`src/rtl/deser_pkg.sv`:
```
// Shared types and helpers for the serial-in, parallel-out deserialiser.
package deser_pkg;

   localparam int unsigned N_MAX = 64;

   typedef logic [0:0] deser_state_t;
   localparam deser_state_t FILL  = 1'b0;
   localparam deser_state_t STALL = 1'b1;

   // MSB-first shifts toward the top so the first bit ends in bit n-1;
   // LSB-first enters at bit n-1 and walks down so the first bit ends in bit 0.
   function automatic logic [N_MAX-1:0] insert_bit(
      input logic [N_MAX-1:0] word,
      input logic             b,
      input logic             msb_first,
      input int unsigned      n
   );
      logic [N_MAX-1:0] r;
      if (msb_first) begin
         r = {word[N_MAX-2:0], b};
      end else begin
         r        = word >> 1;
         r[n-1]   = b;
      end
      return r;
   endfunction

endpackage

```
`src/rtl/shift_reg_n.sv`:
```
// N-bit shift register with enable, direction select and synchronous clear.
module shift_reg_n
   import deser_pkg::*;
#(
   parameter int unsigned N         = 8,
   parameter bit          MSB_FIRST = 1'b1
) (
   input  logic         CLK,
   input  logic         clr,
   input  logic         en,
   input  logic         din,
   output logic [N-1:0] q,
   output logic [N-1:0] nxt
);

   // nxt is the word as it will look once din is shifted in this cycle.
   always_comb begin
      nxt = N'(insert_bit(N_MAX'(q), din, MSB_FIRST, N));
   end

   always_ff @(posedge CLK) begin
      if (clr) begin
         q <= '0;
      end else if (en) begin
         q <= nxt;
      end
   end

endmodule

```
`src/rtl/sipo_deser.sv`:
```
// Serial-in, parallel-out deserialiser with a separate output holding register.
module sipo_deser
   import deser_pkg::*;
#(
   parameter int unsigned N         = 8,
   parameter bit          MSB_FIRST = 1'b1,
   localparam int unsigned CW       = $clog2(N)
) (
   input  logic          CLK,
   input  logic          res,
   input  logic          sin,
   input  logic          sin_valid,
   output logic          sin_ready,
   output logic [N-1:0]  pout,
   output logic          pout_valid,
   input  logic          pout_ready,
   output logic [CW-1:0] bit_cnt
);

   deser_state_t state;
   logic [N-1:0] sr_q;
   logic [N-1:0] sr_nxt;
   logic         accept;
   logic         last;
   logic         drain;

   assign sin_ready = (state == FILL);
   assign accept    = sin_valid & sin_ready;
   assign last      = (bit_cnt == CW'(N-1));
   assign drain     = pout_valid & pout_ready;

   shift_reg_n #(
      .N         (N),
      .MSB_FIRST (MSB_FIRST)
   ) u_shift (
      .CLK (CLK),
      .clr (res),
      .en  (accept),
      .din (sin),
      .q   (sr_q),
      .nxt (sr_nxt)
   );

   always_ff @(posedge CLK) begin
      if (res) begin
         state      <= FILL;
         bit_cnt    <= '0;
         pout       <= '0;
         pout_valid <= 1'b0;
      end else begin
         // A drain clears valid unless a new word loads in the same cycle.
         if (drain) begin
            pout_valid <= 1'b0;
         end
         case (state)
            FILL: begin
               if (accept) begin
                  if (last) begin
                     bit_cnt <= '0;
                     if (!pout_valid || pout_ready) begin
                        pout       <= sr_nxt;
                        pout_valid <= 1'b1;
                     end else begin
                        state <= STALL;
                     end
                  end else begin
                     bit_cnt <= bit_cnt + CW'(1);
                  end
               end
            end
            STALL: begin
               if (drain) begin
                  pout       <= sr_q;
                  pout_valid <= 1'b1;
                  state      <= FILL;
               end
            end
            default: state <= FILL;
         endcase
      end
   end

endmodule

```
`config.mk`:
```
export PLATFORM = ihp-sg13g2
export DESIGN_NAME = sipo_deser
export DESIGN_NICKNAME = d
export VERILOG_FILES = /design/src/rtl/deser_pkg.sv /design/src/rtl/shift_reg_n.sv /design/src/rtl/sipo_deser.sv
export SDC_FILE = /design/constraint.sdc
export NUM_CORES = 1
export LEC_CHECK = 0
export BUFFER_PORTS_ARGS = -buffer_cell sg13g2_buf_2
export CAP_MARGIN = 15
export CORE_MARGIN = 22
export CORE_UTILIZATION = 50
export DETAILED_ROUTE_END_ITERATION = 7
export GPL_TIMING_DRIVEN = 0
export HOLD_SLACK_MARGIN = 0.02
export PLACE_DENSITY = 0.75
export SYNTH_ARGS = -nofsm -noshare
export SYNTH_HDL_FRONTEND = slang
export SYNTH_HIERARCHICAL = 1
export SYNTH_SLANG_ARGS = --single-unit
export TNS_END_PERCENT = 20
```
`constraint.sdc`:
```
create_clock -name CLK -period 1.4 [get_ports CLK]
set_clock_uncertainty 0.1 [all_clocks]
set_input_delay 0.21 -clock CLK [delete_from_list [all_inputs] [get_ports CLK]]
set_output_delay 0.21 -clock CLK [all_outputs]
set_load 0.02 [all_outputs]
```
# After elaboration in Yosys (flattened, before gate mapping)
# Index checks and enable logic that the tools add are counted.
[op_classes] n_addsub=1 n_eq_ne=5 n_mux=17 n_bitwise=3 reduce_logical=4
[ops] operator="$mux 8" count=4
[ops] operator="$pmux 8 s2" count=1
[ops] operator="$mux 1" count=9
[ops] operator="$ne 2x1->1 const B" count=4
[ops] operator="$pmux 1 s2" count=2
[ops] operator="$reduce_and 4->1" count=1
[ops] operator="$add 3x1->3 const B" count=1
[ops] operator="$eq 3x3->1 const B" count=1
[ops] operator="$mux 3" count=1
[ops] operator="$and 1x1->1" count=2
[ops] operator="$reduce_and 2->1" count=1
[ops] operator="$logic_not 1->1" count=1
[ops] operator="$logic_or 1x1->1" count=1
[ops] operator="$not 1->1" count=1
[word_totals] regBits=21 in_bits=5

# Depth between registers and ports, before layout
[depth] depth_word=6 mapped_depth=7 ltp_nobuf=5

# Modules after synthesis
# The synthesis kept the hierarchy.
[by_module_without_submodules] mod="sipo_deser" n_inst=1 cells_per_inst=79 area_per_inst_um2=1339.0 seq_area_each_um2=636.9
[by_module_without_submodules] mod="shift_reg_n" n_inst=1 cells_per_inst=42 area_per_inst_um2=684.0 seq_area_each_um2=391.9

# Worst setup path before layout
# No wires, ideal clock.
[synth_timing] kind="reg-to-reg" startpoint="register bit_cnt[0]" endpoint="register pout[3]" setup_time_ns=0.118 arrival_time_ns=0.805 t_required_ns=1.182 path_slack_ns=0.377 path_stages_with_launch=7 n_path_buf=2 path_cell_list="dfrbpq_1 -> nand3_1 -> o21ai_1 -> buf_4 -> buf_8 -> a21oi_1 -> nor2b_1"
[synth_between] elab_chain_len=3
[synth_lines] element="from (decl)" line_no="sipo_deser.sv:17" source="output logic [CW-1:0] bit_cnt"
[synth_lines] element="from (signal assigned)" line_no="sipo_deser.sv:67" source="bit_cnt <= bit_cnt + CW'(1);"
[synth_lines] element="$eq 3x3->1" line_no="sipo_deser.sv:29" source="assign last = (bit_cnt == CW'(N-1));"
[synth_lines] element="$ne 2x1->1 (no line)"
[synth_lines] element="$reduce_and 4->1 (no line)"
[synth_lines] element="to (signal assigned)" line_no="sipo_deser.sv:61" source="pout <= sr_nxt;"
[synth_lines] element="to (signal assigned)" line_no="sipo_deser.sv:73" source="pout <= sr_q;"
[synth_lines] element="to (decl)" line_no="sipo_deser.sv:14" source="output logic [N-1:0] pout,"
# No other way between the ends.
# A chain may end at the register's enable or synchronous reset.

# Worst setup path after layout
[layout_timing] startpoint="register state" endpoint="register pout[2]"
[layout_between] elab_chain_len=4
[layout_lines] element="from (decl)" line_no="sipo_deser.sv:20" source="deser_state_t state;"
[layout_lines] element="from (signal assigned)" line_no="sipo_deser.sv:46" source="state <= FILL;"
[layout_lines] element="from (signal assigned)" line_no="sipo_deser.sv:64" source="state <= STALL;"
[layout_lines] element="from (signal assigned)" line_no="sipo_deser.sv:75" source="state <= FILL;"
[layout_lines] element="$not 1->1 (no line)"
[layout_lines] element="$and 1x1->1" line_no="sipo_deser.sv:28" source="assign accept = sin_valid & sin_ready;"
[layout_lines] element="$ne 2x1->1 (no line)"
[layout_lines] element="$reduce_and 4->1 (no line)"
# Several ways; a longest one is shown, not always the timed one.

==> impl_metrics.env <==
export IMPL_critPathLaunchType="flop"
export IMPL_wl_metal2_mm=2.14
export IMPL_synthSimpleGateAreaFrac_pct=19.1
export IMPL_grt_max_degree=9
export IMPL_criticalPathCategory="flop to flop"
export IMPL_tightest_slew_ns=0.175
export IMPL_min_period_over_period_pct=90.8
export IMPL_r2r_start="state"
export IMPL_ant_nets=0
export IMPL_insertion_delay_ns=0.20
export IMPL_synth_area_mux_share_pct=7.17
export IMPL_cts_buffers=5
export IMPL_powerDensity_mw_per_mm2=449
export IMPL_first_iter_violations=53
export IMPL_route_detailed_drc=0
export IMPL_htreeDepth=2
export IMPL_yosysSeqAreaShare_pct=50.9
export IMPL_synth_cells=121
export IMPL_maxCapViolations=0
export IMPL_critPathMaxFanout=8
export IMPL_syn2layout_area_growth_pct=20.5
export IMPL_final_fill_count=211
export IMPL_yosys_area_share_xor_xnor_pct=2.15
export IMPL_die_h_um=108
export IMPL_finalHoldViolCount=0
export IMPL_rows=16
export IMPL_dieArea_mm2=0.0116
export IMPL_p_leak_nw=97.6
export IMPL_setup_violations=0
export IMPL_rr_worst_depth=9
export IMPL_cts_tree="done"
export IMPL_worstHoldStart="sin"
export IMPL_slowest_stage="dfrbpq_1"
export IMPL_ys_flop_type="dfrbpq_1"
export IMPL_drive_gt1_share_pct=18.5
export IMPL_vias_per_cell=5.17
export IMPL_taps=0
export IMPL_endpoint_kind="flop"
export IMPL_gp_congestion=0.453
export IMPL_cts_reportedPaths_clkPinSlew_ns=0.07
export IMPL_period_needed_ns=1.27
export IMPL_yosys_warnings=4
export IMPL_crit_family="buffers and inverters"
export IMPL_max_slew_margin_pct=93.0
export IMPL_placed_area_mm2=0.00237
export IMPL_finalPower_mw=1.09
export IMPL_clock_path_buffers=2
export IMPL_grt_pass1_wl_mm=5.53
export IMPL_path_cells="buf_8 -> buf_2 -> nand2_1 -> o21ai_1 -> buf_4 -> buf_8 -> buf_2 -> a21oi_1 -> nor2b_1"
export IMPL_dp_hpwl_mm=2.85
export IMPL_io_pins=18
export IMPL_core_mm2=0.00383
export IMPL_layout_commonest_cell="buf_2"
export IMPL_drv_fanout=0
export IMPL_synth_compound_area_share_pct=11.9
export IMPL_hp_class="primary input to flop"
export IMPL_synth_area_per_cell_um2=16.7
export IMPL_nets=177
export IMPL_grt_pass1_vias=885
export IMPL_hold_end="u_shift/q[0]"
export IMPL_min_path_cells=3
export IMPL_wl_per_cell_um=20.2
export IMPL_synth_cell_types=20
export IMPL_grt_overflow=0
export IMPL_ys_ff_latch=21
export IMPL_run_status="finished clean"
export IMPL_max_freq_ghz=0.786
export IMPL_wl_metal3_mm=1.24
export IMPL_clock_root_buffer="buf_2"
export IMPL_floorplan_initialDensity_pct=52.8
export IMPL_required_ns=1.38
export IMPL_wl_metal4_um=114
export IMPL_syn_area_mm2=0.00202
export IMPL_hold_buffers=0
export IMPL_fin_area_mm2=0.00244
export IMPL_crit_arrival_ns=1.25
export IMPL_timing_setup_tns_ns=0
export IMPL_cpPeakStageDelay_ns=0.22
export IMPL_r2r_end="pout[2]"
export IMPL_drv_slew=0
export IMPL_track_usage_pct=4.77
export IMPL_r2r_setup_slack_ns=0.13
export IMPL_io_buffers=17
export IMPL_final_cell_mix="buf_2 (25), a21oi_1 (24), dfrbpq_1 (21), tiehi (21)"
export IMPL_finalWirelength_mm=3.50
export IMPL_crit_buf_inv=5
export IMPL_clock_sinks=21
export IMPL_antenna_found_initial=0
export IMPL_rsz0062_at_grt="no"
export IMPL_route_vias_total=894
export IMPL_irDropWorstVdd_mv=3.30
export IMPL_fp_dieW_um=108
export IMPL_detail_route_first_pass_iterations=4
export IMPL_synth_comb_area_leader="simple AND/OR/NAND/NOR gates"
export IMPL_whs_ns=0.0858
export IMPL_diodes=0
## tightest hold or removal path: stages
cell and delay (ns):
buf_2 0.06, nand2_1 0.04, a21oi_1 0.05
## power by group
group,switching [mW],internal [mW],total [mW]
combinational,0.0330,0.0306,0.0636
sequential,0.00621,0.816,0.822
clock,0.132,0.0778,0.209
total,0.171,0.924,1.09
## through the flow
stage	worst slack, ns	std cells	util (%)
after floorplan	0.377	140	-
after global placement	0.365	157	60.4
after detailed placement	0.0244	165	61.9
after CTS	0.0590	173	63.6
after global routing	0.0259	173	63.6
final	0.128	173	63.6
## final cells by class
cell class	count	area (um^2)	area share, %
Sequential cell	21	1030	42.2
Buffer	13	152	6.25
Multi-Input combinational cell	83	816	33.5
Inverter	2	10.9	0.446
Clock inverter	3	16.3	0.670
Tie cell	21	152	6.25
Timing Repair Buffer	25	216	8.85
Clock buffer	5	45.4	1.86
## what timing repair did
item / 4_1_cts / 5_1_grt
endpoints found under the setup margin: 5 / 6
gates resized for setup: 1 / 1
setup buffers: 0 / 0
hold endpoints to repair: 0 / 0
## cells by family (layout without fill, tap and decap cells)
logic type	count (synthesis)	after routing
buf+inv	15	48
mux	8	8
xor+xnor	3	3
flops	21	21
other cells	2	21
compound gates	26	26
simple gates	46	46
## synthesized netlist by cell type, types with 3 or more instances
library cell / instances / area (um^2)
a21oi_1: 24 / 218
dfrbpq_1: 21 / 1030
nor2_1: 14 / 102
nand2_1: 11 / 79.8
buf_1: 8 / 58.1
mux2_1: 8 / 145
nand2b_1: 8 / 72.6
nor2b_1: 8 / 72.6
buf_8: 3 / 70.8
## layer usage
layer   GRT usage (%)  up-vias  share of wire [%]
Metal3           6.21       19                 36
Metal2           13.9      385                 61
Metal5              0        -                  0
Metal1              -      490                  -
Metal4              0        0                3.3
## flip-flops by register name, summed over array words and instances, names as in the netlist
signal	cells
bit_cnt	3
pout	8
pout_valid	1
state	1
u_shift/q	8
## worst max-delay path by stage
stage	startpoint	endpoint	slack (ns)	cells past startpoint
after global placement	bit_cnt[0]	pout[3]	0.37	6
after global routing	state	pout[2]	0.03	9
after detailed placement	state	pout[2]	0.02	9
final	state	pout[2]	0.13	9
after floorplan	bit_cnt[0]	pout[3]	0.38	6
after CTS	state	pout[2]	0.06	9
No activity file was read; power rests on OpenSTA's default activity.
